<file path="config.mk">
export PLATFORM = ihp-sg13g2
export DESIGN_NAME = avmm_wr_ack_word_to_burst_flat
export DESIGN_NICKNAME = d
export VERILOG_FILES = /design/src/rtl/avmm_wr_ack_word_to_burst_pkg.sv /design/src/rtl/avmm_wr_ack_word_to_burst_if.sv /design/src/rtl/avmm_wr_ack_burstcnt_fifo.sv /design/src/rtl/avmm_wr_ack_word_to_burst.sv /design/src/flat_wrapper.sv
export SDC_FILE = /design/constraint.sdc
export NUM_CORES = 1
export LEC_CHECK = 0
export BUFFER_PORTS_ARGS = -buffer_cell sg13g2_buf_2
export CORE_MARGIN = 22
export CORE_UTILIZATION = 60
export CTS_CLUSTER_DIAMETER = 100
export DETAILED_ROUTE_END_ITERATION = 6
export PLACE_DENSITY_LB_ADDON = 0.3
export SLEW_MARGIN = 20
export SYNTH_ARGS = -nofsm -noshare
export SYNTH_HDL_FRONTEND = slang
export SYNTH_SLANG_ARGS = --single-unit
</file>
<file path="constraint.sdc">
create_clock -name clk -period 2.1 [get_ports clk]
set_input_delay 0.21 -clock clk [delete_from_list [all_inputs] [get_ports clk]]
set_output_delay 0.21 -clock clk [all_outputs]
set_load 0.005 [all_outputs]
</file>
<file path="src/rtl/avmm_wr_ack_word_to_burst_pkg.sv">
// Shared constants and types for the word-to-burst write-ack converter.
// The board packages are declared here too, so the slice is self-contained.
package local_mem_cfg_pkg;
  localparam int LOCAL_MEM_BURST_CNT_WIDTH = 7;
endpackage

package dc_bsp_pkg;
  import local_mem_cfg_pkg::*;
  localparam int WR_ACK_BURST_FIFO_DEPTH = 16;
  typedef logic [LOCAL_MEM_BURST_CNT_WIDTH-1:0] burstcnt_t;
endpackage

package avmm_wr_ack_word_to_burst_pkg;
  import local_mem_cfg_pkg::*;
  import dc_bsp_pkg::*;

  localparam int BC_W               = LOCAL_MEM_BURST_CNT_WIDTH;
  localparam int FIFO_DEPTH_DEFAULT = WR_ACK_BURST_FIFO_DEPTH;

  // The occupancy counter must be able to represent DEPTH itself.
  function automatic int fifo_cnt_w(input int depth);
    return $clog2(depth) + 1;
  endfunction
endpackage

</file>
<file path="src/rtl/avmm_wr_ack_word_to_burst_if.sv">
// Bus bundle for the write-ack converter: AVMM write beats, word acks and burst acks.
// err_sticky_out exists only when AVMM_WR_ACK_W2B_ERR_EN is defined.
interface avmm_wr_ack_word_to_burst_if
  import avmm_wr_ack_word_to_burst_pkg::*;
#(
  parameter int W = BC_W
) ();
  logic         avmm_waitreq;
  logic         avmm_wr;
  logic [W-1:0] avmm_burstcnt;
  logic         per_word_write_ack_in;
  logic         wr_stall_out;
  logic         per_burst_write_ack_out;
  logic [W-1:0] burstcnt_out;
`ifdef AVMM_WR_ACK_W2B_ERR_EN
  logic         err_sticky_out;

  modport master (
    output avmm_waitreq, avmm_wr, avmm_burstcnt, per_word_write_ack_in,
    input  wr_stall_out, per_burst_write_ack_out, burstcnt_out, err_sticky_out
  );
  modport slave (
    input  avmm_waitreq, avmm_wr, avmm_burstcnt, per_word_write_ack_in,
    output wr_stall_out, per_burst_write_ack_out, burstcnt_out, err_sticky_out
  );
`else
  modport master (
    output avmm_waitreq, avmm_wr, avmm_burstcnt, per_word_write_ack_in,
    input  wr_stall_out, per_burst_write_ack_out, burstcnt_out
  );
  modport slave (
    input  avmm_waitreq, avmm_wr, avmm_burstcnt, per_word_write_ack_in,
    output wr_stall_out, per_burst_write_ack_out, burstcnt_out
  );
`endif
endinterface

</file>
<file path="src/rtl/avmm_wr_ack_burstcnt_fifo.sv">
// Show-ahead synchronous FIFO of burst lengths with registered occupancy count.
// Push and pop in the same cycle are both honoured.
module avmm_wr_ack_burstcnt_fifo
  import avmm_wr_ack_word_to_burst_pkg::*;
#(
  parameter int W     = BC_W,
  parameter int DEPTH = FIFO_DEPTH_DEFAULT
) (
  input  logic         clk,
  input  logic         reset_n,
  input  logic         push_i,
  input  logic [W-1:0] data_i,
  input  logic         pop_i,
  output logic [W-1:0] head_o,
  output logic         full_o,
  output logic         empty_o
);
  localparam int AW = $clog2(DEPTH);
  localparam int CW = fifo_cnt_w(DEPTH);

  logic [W-1:0]  mem_q [DEPTH];
  logic [AW-1:0] wr_ptr_q, wr_ptr_d, rd_ptr_q, rd_ptr_d;
  logic [CW-1:0] count_q, count_d;
  logic          do_push, do_pop;

  assign full_o  = (count_q == CW'(DEPTH));
  assign empty_o = (count_q == '0);
  assign do_push = push_i && !full_o;
  assign do_pop  = pop_i && !empty_o;
  assign head_o  = mem_q[rd_ptr_q];

  always_comb begin
    wr_ptr_d = wr_ptr_q;
    rd_ptr_d = rd_ptr_q;
    count_d  = count_q;
    if (do_push) wr_ptr_d = wr_ptr_q + AW'(1);
    if (do_pop)  rd_ptr_d = rd_ptr_q + AW'(1);
    if (do_push && !do_pop)      count_d = count_q + CW'(1);
    else if (do_pop && !do_push) count_d = count_q - CW'(1);
  end

  always_ff @(posedge clk or negedge reset_n) begin
    if (!reset_n) begin
      wr_ptr_q <= '0;
      rd_ptr_q <= '0;
      count_q  <= '0;
    end else begin
      wr_ptr_q <= wr_ptr_d;
      rd_ptr_q <= rd_ptr_d;
      count_q  <= count_d;
    end
  end

  // Storage carries data only; validity is tracked by the pointers and count.
  always_ff @(posedge clk) begin
    if (do_push) mem_q[wr_ptr_q] <= data_i;
  end
endmodule

</file>
<file path="src/rtl/avmm_wr_ack_word_to_burst.sv">
// Converts per-word write acks back into one ack per completed AVMM write burst.
// Define AVMM_WR_ACK_W2B_ERR_EN to add the sticky protocol-error output.
module avmm_wr_ack_word_to_burst
  import avmm_wr_ack_word_to_burst_pkg::*;
#(
  parameter int AVMM_BURSTCNT_WIDTH = BC_W,
  parameter int BURST_FIFO_DEPTH    = FIFO_DEPTH_DEFAULT
) (
  input  logic                         clk,
  input  logic                         reset_n,
  avmm_wr_ack_word_to_burst_if.slave   bus
);
  localparam int W = AVMM_BURSTCNT_WIDTH;

  logic [W-1:0] beat_cnt_q, beat_cnt_d;
  logic [W-1:0] bc_lat_q, bc_lat_d;
  logic [W-1:0] ack_cnt_q, ack_cnt_d;
  logic [W-1:0] bc_out_q, bc_out_d;
  logic         pulse_q, pulse_d;
  logic [W-1:0] head, bc_in;
  logic         full, empty, accept, first, push, ack_hit, pop;

  // A zero burst length is handled as a single-beat burst.
  function automatic logic [W-1:0] sanitize(input logic [W-1:0] bc);
    return (bc == '0) ? W'(1) : bc;
  endfunction

  assign accept  = bus.avmm_wr && !bus.avmm_waitreq;
  assign first   = accept && (beat_cnt_q == '0);
  assign bc_in   = sanitize(bus.avmm_burstcnt);
  assign push    = first && !full;
  assign ack_hit = bus.per_word_write_ack_in && !empty;
  assign pop     = ack_hit && ((ack_cnt_q + W'(1)) == head);

  avmm_wr_ack_burstcnt_fifo #(
    .W     (W),
    .DEPTH (BURST_FIFO_DEPTH)
  ) u_fifo (
    .clk     (clk),
    .reset_n (reset_n),
    .push_i  (push),
    .data_i  (bc_in),
    .pop_i   (pop),
    .head_o  (head),
    .full_o  (full),
    .empty_o (empty)
  );

  always_comb begin
    beat_cnt_d = beat_cnt_q;
    bc_lat_d   = bc_lat_q;
    if (first) begin
      bc_lat_d   = bc_in;
      beat_cnt_d = (bc_in == W'(1)) ? '0 : W'(1);
    end else if (accept) begin
      beat_cnt_d = (beat_cnt_q == bc_lat_q - W'(1)) ? '0 : beat_cnt_q + W'(1);
    end
  end

  always_comb begin
    ack_cnt_d = ack_cnt_q;
    pulse_d   = 1'b0;
    bc_out_d  = bc_out_q;
    if (pop) begin
      ack_cnt_d = '0;
      pulse_d   = 1'b1;
      bc_out_d  = head;
    end else if (ack_hit) begin
      ack_cnt_d = ack_cnt_q + W'(1);
    end
  end

  always_ff @(posedge clk or negedge reset_n) begin
    if (!reset_n) begin
      beat_cnt_q <= '0;
      bc_lat_q   <= '0;
      ack_cnt_q  <= '0;
      bc_out_q   <= '0;
      pulse_q    <= 1'b0;
    end else begin
      beat_cnt_q <= beat_cnt_d;
      bc_lat_q   <= bc_lat_d;
      ack_cnt_q  <= ack_cnt_d;
      bc_out_q   <= bc_out_d;
      pulse_q    <= pulse_d;
    end
  end

  assign bus.wr_stall_out            = full && (beat_cnt_q == '0);
  assign bus.per_burst_write_ack_out = pulse_q;
  assign bus.burstcnt_out            = bc_out_q;

`ifdef AVMM_WR_ACK_W2B_ERR_EN
  logic err_q, err_d;

  always_comb begin
    err_d = err_q;
    if ((first && full) || (bus.per_word_write_ack_in && empty) ||
        (first && bus.avmm_burstcnt == '0))
      err_d = 1'b1;
  end

  always_ff @(posedge clk or negedge reset_n) begin
    if (!reset_n) err_q <= 1'b0;
    else          err_q <= err_d;
  end

  assign bus.err_sticky_out = err_q;
`endif
endmodule
</file>
<file path="src/flat_wrapper.sv">
// flat-port wrapper written by rule: the top's interface ports become plain ports
module avmm_wr_ack_word_to_burst_flat import avmm_wr_ack_word_to_burst_pkg::*;
#(
  parameter int AVMM_BURSTCNT_WIDTH = BC_W,
  parameter int BURST_FIFO_DEPTH    = FIFO_DEPTH_DEFAULT
)
  (clk, reset_n, bus_avmm_waitreq, bus_avmm_wr, bus_avmm_burstcnt, bus_per_word_write_ack_in, bus_wr_stall_out, bus_per_burst_write_ack_out, bus_burstcnt_out);
  avmm_wr_ack_word_to_burst_if bus_i ();
  input  logic clk;
  input  logic reset_n;
  input wire logic [$bits(bus_i.avmm_waitreq)-1:0] bus_avmm_waitreq;
  input wire logic [$bits(bus_i.avmm_wr)-1:0] bus_avmm_wr;
  input wire logic [$bits(bus_i.avmm_burstcnt)-1:0] bus_avmm_burstcnt;
  input wire logic [$bits(bus_i.per_word_write_ack_in)-1:0] bus_per_word_write_ack_in;
  output wire logic [$bits(bus_i.wr_stall_out)-1:0] bus_wr_stall_out;
  output wire logic [$bits(bus_i.per_burst_write_ack_out)-1:0] bus_per_burst_write_ack_out;
  output wire logic [$bits(bus_i.burstcnt_out)-1:0] bus_burstcnt_out;
  assign bus_i.avmm_waitreq = bus_avmm_waitreq;
  assign bus_i.avmm_wr = bus_avmm_wr;
  assign bus_i.avmm_burstcnt = bus_avmm_burstcnt;
  assign bus_i.per_word_write_ack_in = bus_per_word_write_ack_in;
  assign bus_wr_stall_out = bus_i.wr_stall_out;
  assign bus_per_burst_write_ack_out = bus_i.per_burst_write_ack_out;
  assign bus_burstcnt_out = bus_i.burstcnt_out;
  avmm_wr_ack_word_to_burst #(.AVMM_BURSTCNT_WIDTH(AVMM_BURSTCNT_WIDTH), .BURST_FIFO_DEPTH(BURST_FIFO_DEPTH)) u_core (.clk(clk), .reset_n(reset_n), .bus(bus_i));
endmodule
</file>
<file path="ihp-sg13g2_excerpts/config.mk">
# Excerpt of ihp-sg13g2/config.mk
# The design's config.mk overrides what is set with ?=.
export DONT_USE_CELLS += \
sg13g2_lgcp_1 \
sg13g2_sighold \
sg13g2_slgcp_1 \
sg13g2_dfrbp_2
export MIN_ROUTING_LAYER    ?= Metal2
export MAX_ROUTING_LAYER    ?= Metal5
</file>
<file path="ihp-sg13g2_excerpts/tech.lef">
# Excerpt of ihp-sg13g2/lef/sg13g2_tech.lef
LAYER Metal2
  TYPE ROUTING ;
  DIRECTION VERTICAL ;
  PITCH 0.48 ;
  WIDTH 0.20 ;
END Metal2
LAYER Metal3
  TYPE ROUTING ;
  DIRECTION HORIZONTAL ;
  PITCH 0.42 ;
  WIDTH 0.20 ;
END Metal3
LAYER Metal4
  TYPE ROUTING ;
  DIRECTION VERTICAL ;
  PITCH 0.48 ;
  WIDTH 0.20 ;
END Metal4
LAYER Metal5
  TYPE ROUTING ;
  DIRECTION HORIZONTAL ;
  PITCH 0.42 ;
  WIDTH 0.20 ;
END Metal5
# Excerpt of ihp-sg13g2/lef/sg13g2_stdcell.lef
SITE CoreSite
  CLASS CORE ;
  SIZE 0.48 BY 3.78 ;
END CoreSite
</file>
<file path="ihp-sg13g2_excerpts/setRC.tcl">
# Excerpt of ihp-sg13g2/setRC.tcl
# kohm/um and pF/um, for estimates until the routed wires are extracted.
set_layer_rc -layer Metal2 -resistance 2.53519E-03 -capacitance 1.69121E-04
set_layer_rc -layer Metal3 -resistance 1.54329E-03 -capacitance 1.82832E-04
set_layer_rc -layer Metal4 -resistance 6.31424E-04 -capacitance 1.66454E-04
set_layer_rc -layer Metal5 -resistance 6.84051E-04 -capacitance 8.57431E-05
set_wire_rc -signal -resistance 2.07259E-03 -capacitance 1.73072E-04
set_wire_rc -clock -resistance 2.48603E-03 -capacitance 1.44812E-04
</file>
<file path="ihp-sg13g2_excerpts/cells.lib">
/* Excerpt of the cell library that the flow read, with its values unchanged. Cells: for some kinds
   of gate, the type with the most total area after synthesis of the first run. Some cells of the
   worst setup path after synthesis of the first run are included. Some of that path's arcs have
   their delay table, with only the index points near the path's slews and loads. Where several
   tables fit an arc's edges, the slowest sets its delay; tables that set no delay on this path are
   left out. The other tables are samples, cut to their first index points. Everything else is left
   out. */
/* ihp-sg13g2/lib/sg13g2_stdcell_typ_1p20V_25C.lib */
library (sg13g2_stdcell_typ_1p20V_25C) {
  delay_model : table_lookup;
  capacitive_load_unit (1,pf);
  leakage_power_unit : "1pW";
  time_unit : "1ns";
  voltage_unit : "1V";
  nom_temperature : 25;
  nom_voltage : 1.2;
  operating_conditions (sg13g2_stdcell_typ_1p20V_25C) {
    process : 1;
    temperature : 25;
    voltage : 1.2;
  }
  lu_table_template (TIMING_DELAY_7x7ds1) {
    variable_1 : input_net_transition;
    variable_2 : total_output_net_capacitance;
  }
  power_lut_template (passive_POWER_7x1ds1) {
    variable_1 : input_transition_time;
  }
  cell (sg13g2_and2_2) {
    area : 10.8864;
    pin (X) {
      direction : "output";
      function : "(A*B)";
      timing () {
        related_pin : "B";
        timing_sense : positive_unate;
        timing_type : combinational;
        cell_rise (TIMING_DELAY_7x7ds1) {
          index_1 ("0.0186, 0.0966");
          index_2 ("0.001, 0.0468");
          values ( \
            "0.0863817, 0.164218", \
            "0.119986, 0.198528" \
          );
        }
      }
    }
    pin (A) {
      direction : "input";
      capacitance : 0.00253864;
    }
    pin (B) {
      direction : "input";
      capacitance : 0.00255322;
    }
  }
  cell (sg13g2_buf_8) {
    area : 23.5872;
    pin (X) {
      direction : "output";
      function : "A";
      timing () {
        related_pin : "A";
        timing_sense : positive_unate;
        timing_type : combinational;
        cell_rise (TIMING_DELAY_7x7ds1) {
          index_1 ("0.0186, 0.0966");
          index_2 ("0.001, 0.1872");
          values ( \
            "0.0558704, 0.128711", \
            "0.0936785, 0.167695" \
          );
        }
      }
    }
    pin (A) {
      direction : "input";
      capacitance : 0.00856578;
    }
  }
  cell (sg13g2_dfrbpq_1) {
    area : 48.9888;
    cell_leakage_power : 510.516;
    pin (Q) {
      direction : "output";
      function : "IQ";
    }
    pin (CLK) {
      direction : "input";
      capacitance : 0.00276968;
      internal_power () {
        rise_power (passive_POWER_7x1ds1) {
          index_1 ("0.0186, 0.0966, 0.174");
          values ( \
            "0.0110468, 0.0106605, 0.0106869" \
          );
        }
      }
    }
    pin (D) {
      direction : "input";
      capacitance : 0.00141962;
    }
    pin (RESET_B) {
      direction : "input";
      capacitance : 0.00508666;
    }
    ff (IQ,IQN) {
      clear : "RESET_B'";
      clocked_on : "CLK";
      next_state : "D";
    }
  }
  cell (sg13g2_mux2_1) {
    area : 18.144;
    cell_leakage_power : 246.339;
    pin (X) {
      direction : "output";
      function : "(!S*A0)+(S*A1)";
    }
    pin (A0) {
      direction : "input";
      capacitance : 0.00278055;
    }
    pin (A1) {
      direction : "input";
      capacitance : 0.00288461;
    }
    pin (S) {
      direction : "input";
      capacitance : 0.00505031;
    }
  }
  cell (sg13g2_mux4_1) {
    area : 38.1024;
    pin (X) {
      direction : "output";
      function : "(A0*(!S0*!S1))+(A1*(S0*!S1))+(A2*(!S0*S1))+(A3*(S0*S1))";
      timing () {
        related_pin : "S0";
        timing_sense : negative_unate;
        timing_type : combinational;
        when : "(A2 * !A3 * S1)";
        cell_fall (TIMING_DELAY_7x7ds1) {
          index_1 ("0.0186, 0.0966, 0.174");
          index_2 ("0.001, 0.0234, 0.039");
          values ( \
            "0.194835, 0.275779, 0.316005", \
            "0.234428, 0.315231, 0.355565", \
            "0.259685, 0.3404, 0.380296" \
          );
        }
      }
    }
    pin (A0) {
      direction : "input";
      capacitance : 0.0027824;
    }
    pin (A1) {
      direction : "input";
      capacitance : 0.00275974;
    }
    pin (A2) {
      direction : "input";
      capacitance : 0.00278105;
    }
    pin (A3) {
      direction : "input";
      capacitance : 0.00284281;
    }
    pin (S0) {
      direction : "input";
      capacitance : 0.00824878;
    }
    pin (S1) {
      direction : "input";
      capacitance : 0.00501805;
    }
  }
  cell (sg13g2_nor2_1) {
    area : 7.2576;
    cell_leakage_power : 82.9235;
    pin (Y) {
      direction : "output";
      function : "!(A+B)";
    }
    pin (A) {
      direction : "input";
      capacitance : 0.00304068;
    }
    pin (B) {
      direction : "input";
      capacitance : 0.00291906;
    }
  }
  cell (sg13g2_o21ai_1) {
    area : 9.072;
    cell_leakage_power : 126.64;
    pin (Y) {
      direction : "output";
      function : "!((A1+A2)*B1)";
      timing () {
        related_pin : "B1";
        timing_sense : negative_unate;
        timing_type : combinational;
        when : "(!A1 * A2)";
        cell_rise (TIMING_DELAY_7x7ds1) {
          index_1 ("0.0186, 0.0966, 0.174");
          index_2 ("0.001, 0.0234");
          values ( \
            "0.0262113, 0.103863", \
            "0.049992, 0.147256", \
            "0.0625123, 0.18345" \
          );
        }
      }
    }
    pin (A1) {
      direction : "input";
      capacitance : 0.00337155;
    }
    pin (A2) {
      direction : "input";
      capacitance : 0.0033406;
    }
    pin (B1) {
      direction : "input";
      capacitance : 0.00320963;
    }
  }
  cell (sg13g2_xnor2_1) {
    area : 14.5152;
    cell_leakage_power : 194.767;
    pin (Y) {
      direction : "output";
      function : "!(A^B)";
    }
    pin (A) {
      direction : "input";
      capacitance : 0.00562179;
    }
    pin (B) {
      direction : "input";
      capacitance : 0.00508831;
    }
  }
  cell (sg13g2_xor2_1) {
    area : 14.5152;
    pin (X) {
      direction : "output";
      function : "(A^B)";
      timing () {
        related_pin : "B";
        timing_sense : non_unate;
        timing_type : combinational;
        cell_rise (TIMING_DELAY_7x7ds1) {
          index_1 ("0.0186, 0.0966");
          index_2 ("0.001, 0.0234");
          values ( \
            "0.0503842, 0.183117", \
            "0.0767082, 0.215298" \
          );
        }
      }
    }
    pin (A) {
      direction : "input";
      capacitance : 0.00574527;
    }
    pin (B) {
      direction : "input";
      capacitance : 0.00513561;
    }
  }
}
</file>
Use of the excerpt's cells after synthesis of the first run
- cells by type (cell ; number ; area (µm²)):
    dfrbpq_1 ; 154 ; 7544.3
    mux2_1 ; 124 ; 2249.9
    mux4_1 ; 32 ; 1219.3
    xnor2_1 ; 21 ; 304.8
    o21ai_1 ; 30 ; 272.2
    nor2_1 ; 27 ; 196.0
    buf_8 ; 8 ; 188.7
    xor2_1 ; 7 ; 101.6
    and2_2 ; 1 ; 10.9
    types not in the excerpt (25) ; 185 ; 1808.8
    all cells ; 589 ; 13896.3

Slew, load and delay along the worst setup path after synthesis of the first run
Ideal clock, no wire load.
- kind: flip-flop to flip-flop
- launch clock arrival: 0.0000 ns
- arcs (cell ; timing arc ; edge in and out ; slew at the input (ns) ; load capacitance (pF) ; arc delay (ns)):
    dfrbpq_1 ; CLK to Q ; rise to rise ; 0.0000 ; 0.0173 ; 0.1948
    buf_16 ; A to X ; rise to rise ; 0.0798 ; 0.0468 ; 0.0947
    buf_16 ; A to X ; rise to rise ; 0.0283 ; 0.0685 ; 0.0740
    mux4_1 ; S0 to X ; rise to fall ; 0.0312 ; 0.0027 ; 0.2075
    mux4_1 ; A1 to X ; fall to fall ; 0.0377 ; 0.0079 ; 0.1938
    xor2_1 ; B to X ; fall to rise ; 0.0535 ; 0.0078 ; 0.1033
    xnor2_1 ; B to Y ; rise to rise ; 0.0943 ; 0.0031 ; 0.1058
    nand4_1 ; B to Y ; rise to fall ; 0.0681 ; 0.0031 ; 0.1048
    o21ai_1 ; B1 to Y ; fall to rise ; 0.0811 ; 0.0057 ; 0.0649
    and2_2 ; B to X ; rise to rise ; 0.0952 ; 0.0087 ; 0.1326
    buf_8 ; A to X ; rise to rise ; 0.0385 ; 0.0546 ; 0.0866
    mux2_1 ; S to X ; rise to fall ; 0.0410 ; 0.0028 ; 0.1534
    a21o_1 ; A2 to X ; fall to fall ; 0.0358 ; 0.0014 ; 0.1087
- arrival time: 1.6248 ns
- data required time: 1.9811 ns
- setup slack: 0.3563 ns

==> impl_metrics.csv, run 1 <==
group,metric,value,unit
run_status,status,"finished, violations left",
run_status,violations,"fanout limit",
route,wl_metal3,10.7,mm
clocking,cts.sinks,154,
sta,clock_skew,0.00882,ns
logic_synthesis,syn_inst,589,
sta,max-slew-margin-rel,87.7,%
setup_path,r2r_end,"u_core.u_fifo.count_q[1]",
sta,setup_violations,0,
sta,maxSlewViolCount,0,
clocking,clkTransAtPathRegs,0.03,ns
route,wl_metal4,983,um
setup_path,cp-endpoint,"u_core.u_fifo.count_q[1]",
logic_synthesis,ys_warn_count,1,
sta,rsz0062_at_grt,"false",
route,first_pass_iters,4,
setup_path,required,2.35,ns
placed_design,hpwl,17.5,mm
route,wl_per_cell,30.5,um
grt,overflow,0,
setup_path,critical_path_class,"reg -> reg",
sta,min_period,2.02,ns
sta,setup-tns-final,0,ns
clocking,cts_tree,"done",
setup_path,end_kind,"flop",
grt,grt_pass1_wl,37.2,mm
setup_path,arrival,2.26,ns
grt,grt_pass1_vias,5248,
placed_design,dpl_worst_slack,0.132,ns
sta,min_period_over_period,96.0,%
route,antenna_left,0,
placed_design,portBuffers,20,
logic_synthesis,avgSynthCellArea,23.6,sq um
cells_and_area,nNetsFinal,799,
sta,fmax,0.496,GHz
floorplanning,fp.coreArea,22900,sq um
logic_synthesis,synth_area,13900,sq um
clocking,htree_levels,5,
pwr,p_leak,0.537,uW
floorplanning,ios,21,
route,wl_metal2,12.4,mm
clocking,cts_root_buf,"buf_8",
route,first_iter_violations,225,
logic_synthesis,ys_seq_elements,154,
pwr,irDropWorstVdd,7120,uV
floorplanning,start_util,60.6,%
clocking,cts_max_path_buffers,3,
hold_path,hold_path.class,"in -> async",
cells_and_area,num_antenna_cells,0,
cells_and_area,syn_to_final_growth,17.8,%
setup_path,crit_fanout,7,
sta,fanout_violations,1,
cells_and_area,fillers,922,
pwr,power_density,486,nW/um^2
route,routed_wl,24.1,mm
route,drcViolationCount,0,
clocking,cts_buffers,49,
setup_path,r2r_cells,12,
setup_path,reg2reg_from,"u_core.u_fifo.rd_ptr_q[2]",
floorplanning,dieArea,38500,sq um
placed_design,routabilityCongestion,0.499,
cells_and_area,drive_gt1_share,12.0,%
sta,worstMarginPinSlew,0.308,ns
grt,grtUsageTotal,8.53,%
grt,antenna_found_initial,0,
flow_run,drv_cap,0,
route,vias_per_cell,6.29,
setup_path,r2r_slack,0.08,ns
grt,grt_max_degree,17,
floorplanning,rows,40,
sta,hold_viol_final,0,
floorplanning,taps,0,
setup_path,crit_path_start,"u_core.u_fifo.rd_ptr_q[2]",
clocking,insertion_delay,0.37,ns
floorplanning,die_h,196,um
sta,setup_ws,0.0844,ns
route,dr_total_vias,4972,
logic_synthesis,ys_seq_area_share,54.3,%
floorplanning,die_w,196,um
logic_synthesis,ys_types,34,
setup_path,critPathLaunchType,"flop",
[flip-flops by register name, summed over array words and instances, names as in the netlist]
signal / flops
u_core.bus.per_burst_write_ack_out: 1
u_core.u_fifo.count_q: 5
u_core.u_fifo.rd_ptr_q: 4
u_core.bus.burstcnt_out: 7
u_core.beat_cnt_q: 7
u_core.ack_cnt_q: 7
u_core.u_fifo.mem_q: 112
u_core.u_fifo.wr_ptr_q: 4
u_core.bc_lat_q: 7
[logic make-up (layout without fill, tap and decap cells)]
family | Yosys count | count (layout) | share of synthesized area, %
XOR/XNOR | 28 | 28 | 2.92
other | 1 | 112 | 0.0522
AO/OA/AOI/OAI | 58 | 58 | 4.09
AND/OR/NAND/NOR | 123 | 123 | 7.86
flip-flops | 154 | 154 | 54.3
multiplexers | 156 | 156 | 25.0
buffers and inverters | 69 | 160 | 5.82
[placed cells by master, fill, tap and decap left out, drive strengths merged, types with 3 or more instances in the layout]
master,instances
nor4,6
buf,148
a21o,6
mux2,124
dfrbpq,154
nand2b,17
nand4,5
nor3,10
a22oi,5
inv,12
tiehi,112
nor2,27
a21oi,15
nand3,8
xor2,7
mux4,32
and2,3
nand3b,5
nor2b,7
nand2,26
o21ai,30
or2,6
xnor2,21
[timing repair]
item,in CTS,in global routing
setup buffers,0,2
resized for setup,0,0
hold buffers,0,0
hold endpoints to repair,0,0
setup endpoints to repair,0,2
[layout make-up]
type / instances / area [sq um] / share of cell area (%)
clock buffers: 49 / 1500 / 9.19
flip-flops and latches: 154 / 7540 / 46.1
repair buffers: 99 / 905 / 5.53
tie cells: 112 / 813 / 4.97
multi-input cells: 365 / 5540 / 33.8
inverters: 6 / 32.7 / 0.200
clock inverters: 6 / 32.7 / 0.200
[synthesized netlist by cell type]
cell	count	area share [%]
a21o_1	6	0.55
a21oi_1	15	0.98
a221oi_1	2	0.21
a22oi_1	5	0.39
and2_1	2	0.13
and2_2	1	0.078
and4_1	1	0.10
buf_1	26	1.4
buf_16	3	0.98
buf_2	21	1.4
buf_4	5	0.52
buf_8	8	1.4
dfrbpq_1	154	54
inv_1	6	0.24
mux2_1	124	16
mux4_1	32	8.8
nand2_1	26	1.4
nand2b_1	17	1.1
nand3_1	8	0.52
nand3b_1	5	0.46
nand4_1	5	0.39
nor2_1	27	1.4
nor2b_1	7	0.46
nor3_1	9	0.59
nor3_2	1	0.12
nor4_1	5	0.39
nor4_2	1	0.16
o21ai_1	30	2.0
or2_1	6	0.39
or3_1	1	0.091
or4_1	1	0.10
tiehi	1	0.052
xnor2_1	21	2.2
xor2_1	7	0.73
[stage by stage]
stage                     area (sq um)  util (%)  hold WS (ns)  power [uW]  std cells
final                            16400      71.4        0.0541        7950        791
after global routing             16400      71.4        0.0199        8170        791
after CTS                        16400      71.3        0.0186        7970        789
after detailed placement         14800      64.6         0.283        4690        734
after global placement           14800      64.6         0.272        4670        734
after floorplan                  14700         -         0.262        4610        700
[worst min-delay path by stage]
stage               slack, ns  cells past startpoint                    endpoint
global route             0.02                      1          u_core.bc_lat_q[0]
floorplan                0.26                      2  u_core.u_fifo.mem_q[12][0]
global placement         0.27                      2  u_core.u_fifo.mem_q[12][0]
detailed placement       0.28                      2  u_core.u_fifo.mem_q[12][0]
finish                   0.05                      1          u_core.bc_lat_q[1]
CTS                      0.02                      1          u_core.bc_lat_q[0]
[routing by layer]
metal	GRT usage, %	vias up	part of all wire [%]
Metal5	0	-	0.10
Metal4	0.0231	4	4.1
Metal3	13.8	136	44
Metal2	21.2	2302	51
Metal1	-	2530	-
[power breakdown]
group          total [uW]  switching, uW  internal [uW]
Clock                3270           1000           2270
Combinational         468            252            216
Sequential           4210            106           4110
Total                7950           1360           6590
[worst max-delay path, cell delays in order (launching register included)]
cell and delay, ns:
dfrbpq_1 0.23, buf_2 0.20, buf_1 0.19, nor2_1 0.07
a221oi_1 0.23, a22oi_1 0.15, a21o_1 0.14, o21ai_1 0.11
and2_2 0.18, buf_8 0.10, buf_1 0.10, a22oi_1 0.08
xnor2_1 0.11
No activity file was read; power rests on OpenSTA's default activity.
==> inputs of run 2 (changes only) <==
- CAP_MARGIN: not set -> 5
- RECOVER_POWER: not set -> 25
==> run 2 against run 1 <==
Count of clock-buffer cells in the layout is the same. Wire length hardly changed. The run still ends with fanout limit unresolved. Via count is 0.24% higher. Non-clock buffer count stayed put. Clock power barely moved. Clock skew about the same. Critical path depth unchanged. Sequential power is essentially flat. Largest cell class unchanged.
==> impl_metrics.csv, run 2 (synthesis results as in run 1) <==
group,metric,value,unit
floorplanning,ios,21,
cells_and_area,max_flop_register,"u_core.u_fifo.mem_q",
floorplanning,die_h,196,um
setup_path,r2r_cells,12,
sta,min_period,1.99,ns
run_status,status,"finished, violations left",
setup_path,r2r_end,"u_core.u_fifo.count_q[1]",
placed_design,routabilityCongestion,0.499,
clocking,cts_buffers,49,
sta,setup_violations,0,
setup_path,crit_path_start,"u_core.u_fifo.rd_ptr_q[2]",
route,drcViolationCount,0,
grt,grt_pass1_vias,5248,
setup_path,critPathLaunchType,"flop",
setup_path,critical_path_class,"reg -> reg",
cells_and_area,drive_gt1_share,10.9,%
cells_and_area,final_area,16400,sq um
cells_and_area,final_common_cell,"dfrbpq_1",
clocking,cts_root_buf,"buf_8",
sta,fmax,0.502,GHz
hold_path,min_path_cells,3,
clocking,insertion_delay,0.37,ns
pwr,power_density,486,nW/um^2
clocking,cts.sinks,154,
floorplanning,start_util,60.6,%
cells_and_area,nNetsFinal,799,
floorplanning,rows,40,
clocking,cts_tree,"done",
setup_path,required,2.35,ns
placed_design,portBuffers,20,
route,antenna_left,0,
placed_design,hpwl,17.5,mm
sta,maxSlewViolCount,0,
clocking,cts_max_path_buffers,3,
flow_run,drv_cap,0,
floorplanning,dieArea,38500,sq um
setup_path,end_kind,"flop",
placed_design,placed_cell_area,14800,sq um
setup_path,crit_fanout,7,
grt,grt_max_degree,17,
cells_and_area,syn_to_final_growth,17.7,%
sta,min_period_over_period,94.9,%
sta,rsz0062_at_grt,"false",
route,routed_wl,24.1,mm
pwr,p_leak,0.537,uW
route,vias_per_cell,6.30,
hold_path,hold_path_startpoint,"bus_avmm_burstcnt[0]",
route,wl_metal2,12.7,mm
sta,worstMarginPinSlew,0.308,ns
sta,hold_viol_final,0,
hold_path,hold_end,"u_core.bc_lat_q[0]",
route,dr_total_vias,4984,
grt,antenna_found_initial,0,
setup_path,reg2reg_from,"u_core.u_fifo.rd_ptr_q[2]",
hold_path,hold_path.class,"in -> reg",
route,wl_per_cell,30.5,um
route,wl_metal4,738,um
grt,overflow,0,
setup_path,arrival,2.24,ns
floorplanning,die_w,196,um
sta,max-slew-margin-rel,87.7,%
route,first_iter_violations,219,
sta,setup-tns-final,0,ns
floorplanning,taps,0,
pwr,p_total,7950,uW
setup_path,r2r_slack,0.11,ns
pwr,irDropWorstVdd,7080,uV
floorplanning,fp.coreArea,22900,sq um
route,wl_metal3,10.7,mm
cells_and_area,fillers,924,
sta,clock_skew,0.00896,ns
clocking,clkTransAtPathRegs,0.03,ns
clocking,htree_levels,5,
cells_and_area,num_antenna_cells,0,
cells_and_area,largest_reg_flops,112,
route,first_pass_iters,4,
run_status,violations,"fanout limit",
cells_and_area,final_cell_mix,"154 x dfrbpq_1, 124 x mux2_1, 112 x tiehi",
grt,grt_pass1_wl,37.2,mm
grt,grtUsageTotal,8.53,%
sta,fanout_violations,1,
## run 2: cell types whose count changed in the layout (fill, tap and decap cells not counted)
cell   previous run  this run
buf_1            56        65
buf_2            33        24
## run 2: worst max path at each step
| stage | to | slack [ns] | cells past startpoint |
|---|---|---|---|
| 6_report | u_core.u_fifo.count_q[1] | 0.11 | 12 |
| 4_1_cts | u_core.u_fifo.count_q[1] | 0.13 | 11 |
| 3_3_place_gp | u_core.bus.burstcnt_out[2] | 0.18 | 11 |
| 2_1_floorplan | u_core.u_fifo.count_q[4] | 0.36 | 12 |
| 3_5_place_dp | u_core.u_fifo.count_q[1] | 0.13 | 12 |
| 5_1_grt | u_core.u_fifo.count_q[1] | 0.02 | 12 |
## run 2: layer usage
layer | up-vias | share of wire (%) | track usage, %
Metal1 | 2534 | - | -
Metal2 | 2335 | 53 | 21.2
Metal3 | 112 | 44 | 13.8
Metal4 | 3 | 3.1 | 0.0231
Metal5 | - | 0.087 | 0
## run 2: stage by stage
stage / setup slack, ns / util, % / hold slack (ns) / instances
2_1_floorplan: 0.356 / - / 0.262 / 700
3_3_place_gp: 0.177 / 64.6 / 0.272 / 734
3_5_place_dp: 0.132 / 64.6 / 0.283 / 734
4_1_cts: 0.135 / 71.3 / 0.0186 / 789
5_1_grt: 0.0195 / 71.3 / 0.0240 / 791
6_report: 0.108 / 71.3 / 0.0598 / 791
## run 2: final cells by class
cell class                 instances  area (sq um)  share of cell area (%)
sequential                       154          7540                    46.1
multi-input combinational        365          5540                    33.9
clock buffer                      49          1500                    9.20
timing repair buffer              99           889                    5.44
tie                              112           813                    4.97
clock inverter                     6          32.7                   0.200
inverter                           6          32.7                   0.200
## run 2: repair_timing
| item | CTS | global route |
|---|---|---|
| gates resized for setup | 0 | 0 |
| endpoints found under the setup margin | 0 | 2 |
| hold buffers | 0 | 0 |
| setup buffers | 0 | 2 |
## run 2: report_power, final
| group | switching, uW | internal (uW) |
|---|---|---|
| registers | 106 | 4110 |
| logic | 251 | 216 |
| clock network | 1000 | 2270 |
| total | 1360 | 6590 |
## run 2: critical path, stage by stage, from the launching register on
cell      delay (ns)
dfrbpq_1        0.23
buf_2           0.20
buf_1           0.19
nor2_1          0.07
a221oi_1        0.20
a22oi_1         0.16
a21o_1          0.14
o21ai_1         0.11
and2_2          0.18
buf_8           0.10
buf_1           0.10
a22oi_1         0.08
xnor2_1         0.11
==> inputs of run 3 (changes only) <==
- CORE_UTILIZATION: 60 -> 44
- RECOVER_POWER: 25 -> not set
- SETUP_SLACK_MARGIN: not set -> 0.15
==> run 3 against run 2 <==
The flow still finishes with violations (fanout limit). Wire length is 3.8% lower. Non-clock buffer count is 8 higher. Utilization down 18 points. Largest power group unchanged. Highest routed layer is now Metal4.
==> impl_metrics.csv, run 3 (synthesis results as in run 1) <==
group,metric,value,unit
sta,setup_violations,0,
clocking,cts.sinks,154,
setup_path,end_kind,"flop",
sta,max-slew-margin-rel,87.5,%
cells_and_area,drive_gt1_share,13.1,%
cells_and_area,final_cell_mix,"150 x dfrbpq_1, 124 x mux2_1, 112 x tiehi",
grt,grt_max_degree,17,
setup_path,critical_path_class,"reg -> reg",
sta,fanout_violations,1,
placed_design,routabilityCongestion,0.465,
floorplanning,dieArea,49200,sq um
run_status,violations,"fanout limit",
clocking,cts_root_buf,"buf_8",
floorplanning,die_h,222,um
sta,setup-tns-final,0,ns
floorplanning,ios,21,
pwr,p_leak,1.01,uW
placed_design,placed_cell_area,14800,sq um
floorplanning,die_w,222,um
route,antenna_left,0,
sta,clock_skew,0.0146,ns
cells_and_area,syn_to_final_growth,18.8,%
flow_run,drv_cap,0,
route,routed_wl,23.2,mm
placed_design,post-place-cells,728,
cells_and_area,final_area,16500,sq um
grt,grtUsageTotal,6.51,%
route,drcViolationCount,0,
floorplanning,rows,46,
hold_path,hold_path.class,"in -> async",
cells_and_area,final_common_cell,"dfrbpq_1",
cells_and_area,largest_reg_flops,112,
sta,hold_viol_final,0,
clocking,insertion_delay,0.38,ns
pwr,irDropWorstVdd,17500,uV
cells_and_area,nNetsFinal,807,
floorplanning,fp.coreArea,30900,sq um
cells_and_area,num_antenna_cells,0,
clocking,cts_max_path_buffers,3,
clocking,cts_tree,"done",
sta,min_period_over_period,91.7,%
setup_path,required,2.34,ns
pwr,p_total,7960,uW
placed_design,hpwl,17.1,mm
route,first_iter_violations,293,
route,first_pass_iters,4,
route,vias_per_cell,6.12,
run_status,status,"finished, violations left",
cells_and_area,fillers,1608,
grt,grt_pass1_wl,35.9,mm
sta,min_period,1.93,ns
clocking,clkTransAtPathRegs,0.02,ns
placed_design,portBuffers,20,
sta,worstMarginPinSlew,0.312,ns
floorplanning,taps,0,
grt,grt_pass1_vias,5315,
route,wl_per_cell,29.0,um
clocking,htree_levels,5,
cells_and_area,max_flop_register,"u_core.u_fifo.mem_q",
setup_path,crit_fanout,8,
grt,antenna_found_initial,0,
setup_path,critPathLaunchType,"flop",
sta,timing.hold.ws,0.0486,ns
route,dr_total_vias,4889,
floorplanning,start_util,45.0,%
clocking,postCtsHoldBufs,0,
setup_path,arrival,2.17,ns
clocking,cts_buffers,49,
sta,maxSlewViolCount,0,
grt,overflow,0,
sta,rsz0062_at_grt,"true",
pwr,power_density,482,nW/um^2
sta,fmax,0.519,GHz
cells_and_area,stdcell_count,799,
==> run 3: cell count changes in the layout (fill, tap and decap cells not counted), moves of 4 or more <==
cell and change:
buf_1 -5, dfrbpq_1 -4, buf_2 +9, dfrbpq_2 +4
buf_8 +5
==> run 3: final cells by class <==
type	instances	area [sq um]	share of cell area [%]
clock inverter	6	32.7	0.198
multi-input combinational	365	5540	33.6
clock buffer	49	1500	9.11
sequential	154	7550	45.7
timing repair buffer	107	1040	6.28
inverter	6	32.7	0.198
tie	112	813	4.92
==> run 3: worst paths after layout <==
check | start | to | slack [ns] | depth (start not counted)
worst min register to register | u_core.u_fifo.mem_q[4][0] | u_core.u_fifo.mem_q[4][0] | 0.30 | 2
worst max register to register | u_core.u_fifo.rd_ptr_q[1] | u_core.u_fifo.count_q[2] | 0.17 | 11
max in group asynchronous | reset_n | u_core.u_fifo.rd_ptr_q[0] | 1.50 | 3
worst min-delay path | reset_n | u_core.bus.burstcnt_out[2] | 0.05 | 1
min in group clk | bus_avmm_burstcnt[2] | u_core.bc_lat_q[2] | 0.08 | 2
worst max-delay path | u_core.u_fifo.rd_ptr_q[1] | u_core.u_fifo.count_q[2] | 0.17 | 11
==> run 3: repair_timing <==
action | in CTS | in global routing
gates resized for setup | 9 | 11
setup endpoints to repair | 80 | 84
hold endpoints to repair | 0 | 0
setup buffers | 3 | 13
pin swaps | 0 | 5
==> run 3: metrics by stage <==
stage          setup slack (ns)  utilization, %
5_1_grt                  0.0739            53.5
2_1_floorplan             0.356               -
6_report                  0.174            53.5
3_5_place_dp             0.0571            47.8
3_3_place_gp             0.0394            47.8
4_1_cts                   0.152            52.9
==> run 3: power breakdown <==
part	switching, uW	internal (uW)
registers	103	4110
clock network	1010	2270
logic	259	222
==> run 3: worst max-delay path: stages (launching register included) <==
cell and delay (ns):
dfrbpq_2 0.21, buf_8 0.10, buf_2 0.08, mux4_1 0.24, mux4_1 0.27, xnor2_1 0.13, or3_1 0.14, a21oi_1 0.11
and2_2 0.16, buf_8 0.09, mux2_1 0.16, xor2_1 0.10
==> run 3: metal layers <==
layer | GRT usage, % | part of all wire, % | wire length [um]
Metal2 | 15.9 | 53 | 12200
Metal3 | 10.7 | 45 | 10500
Metal4 | 0.0821 | 2.2 | 499
Metal5 | 0 | 0 | 0
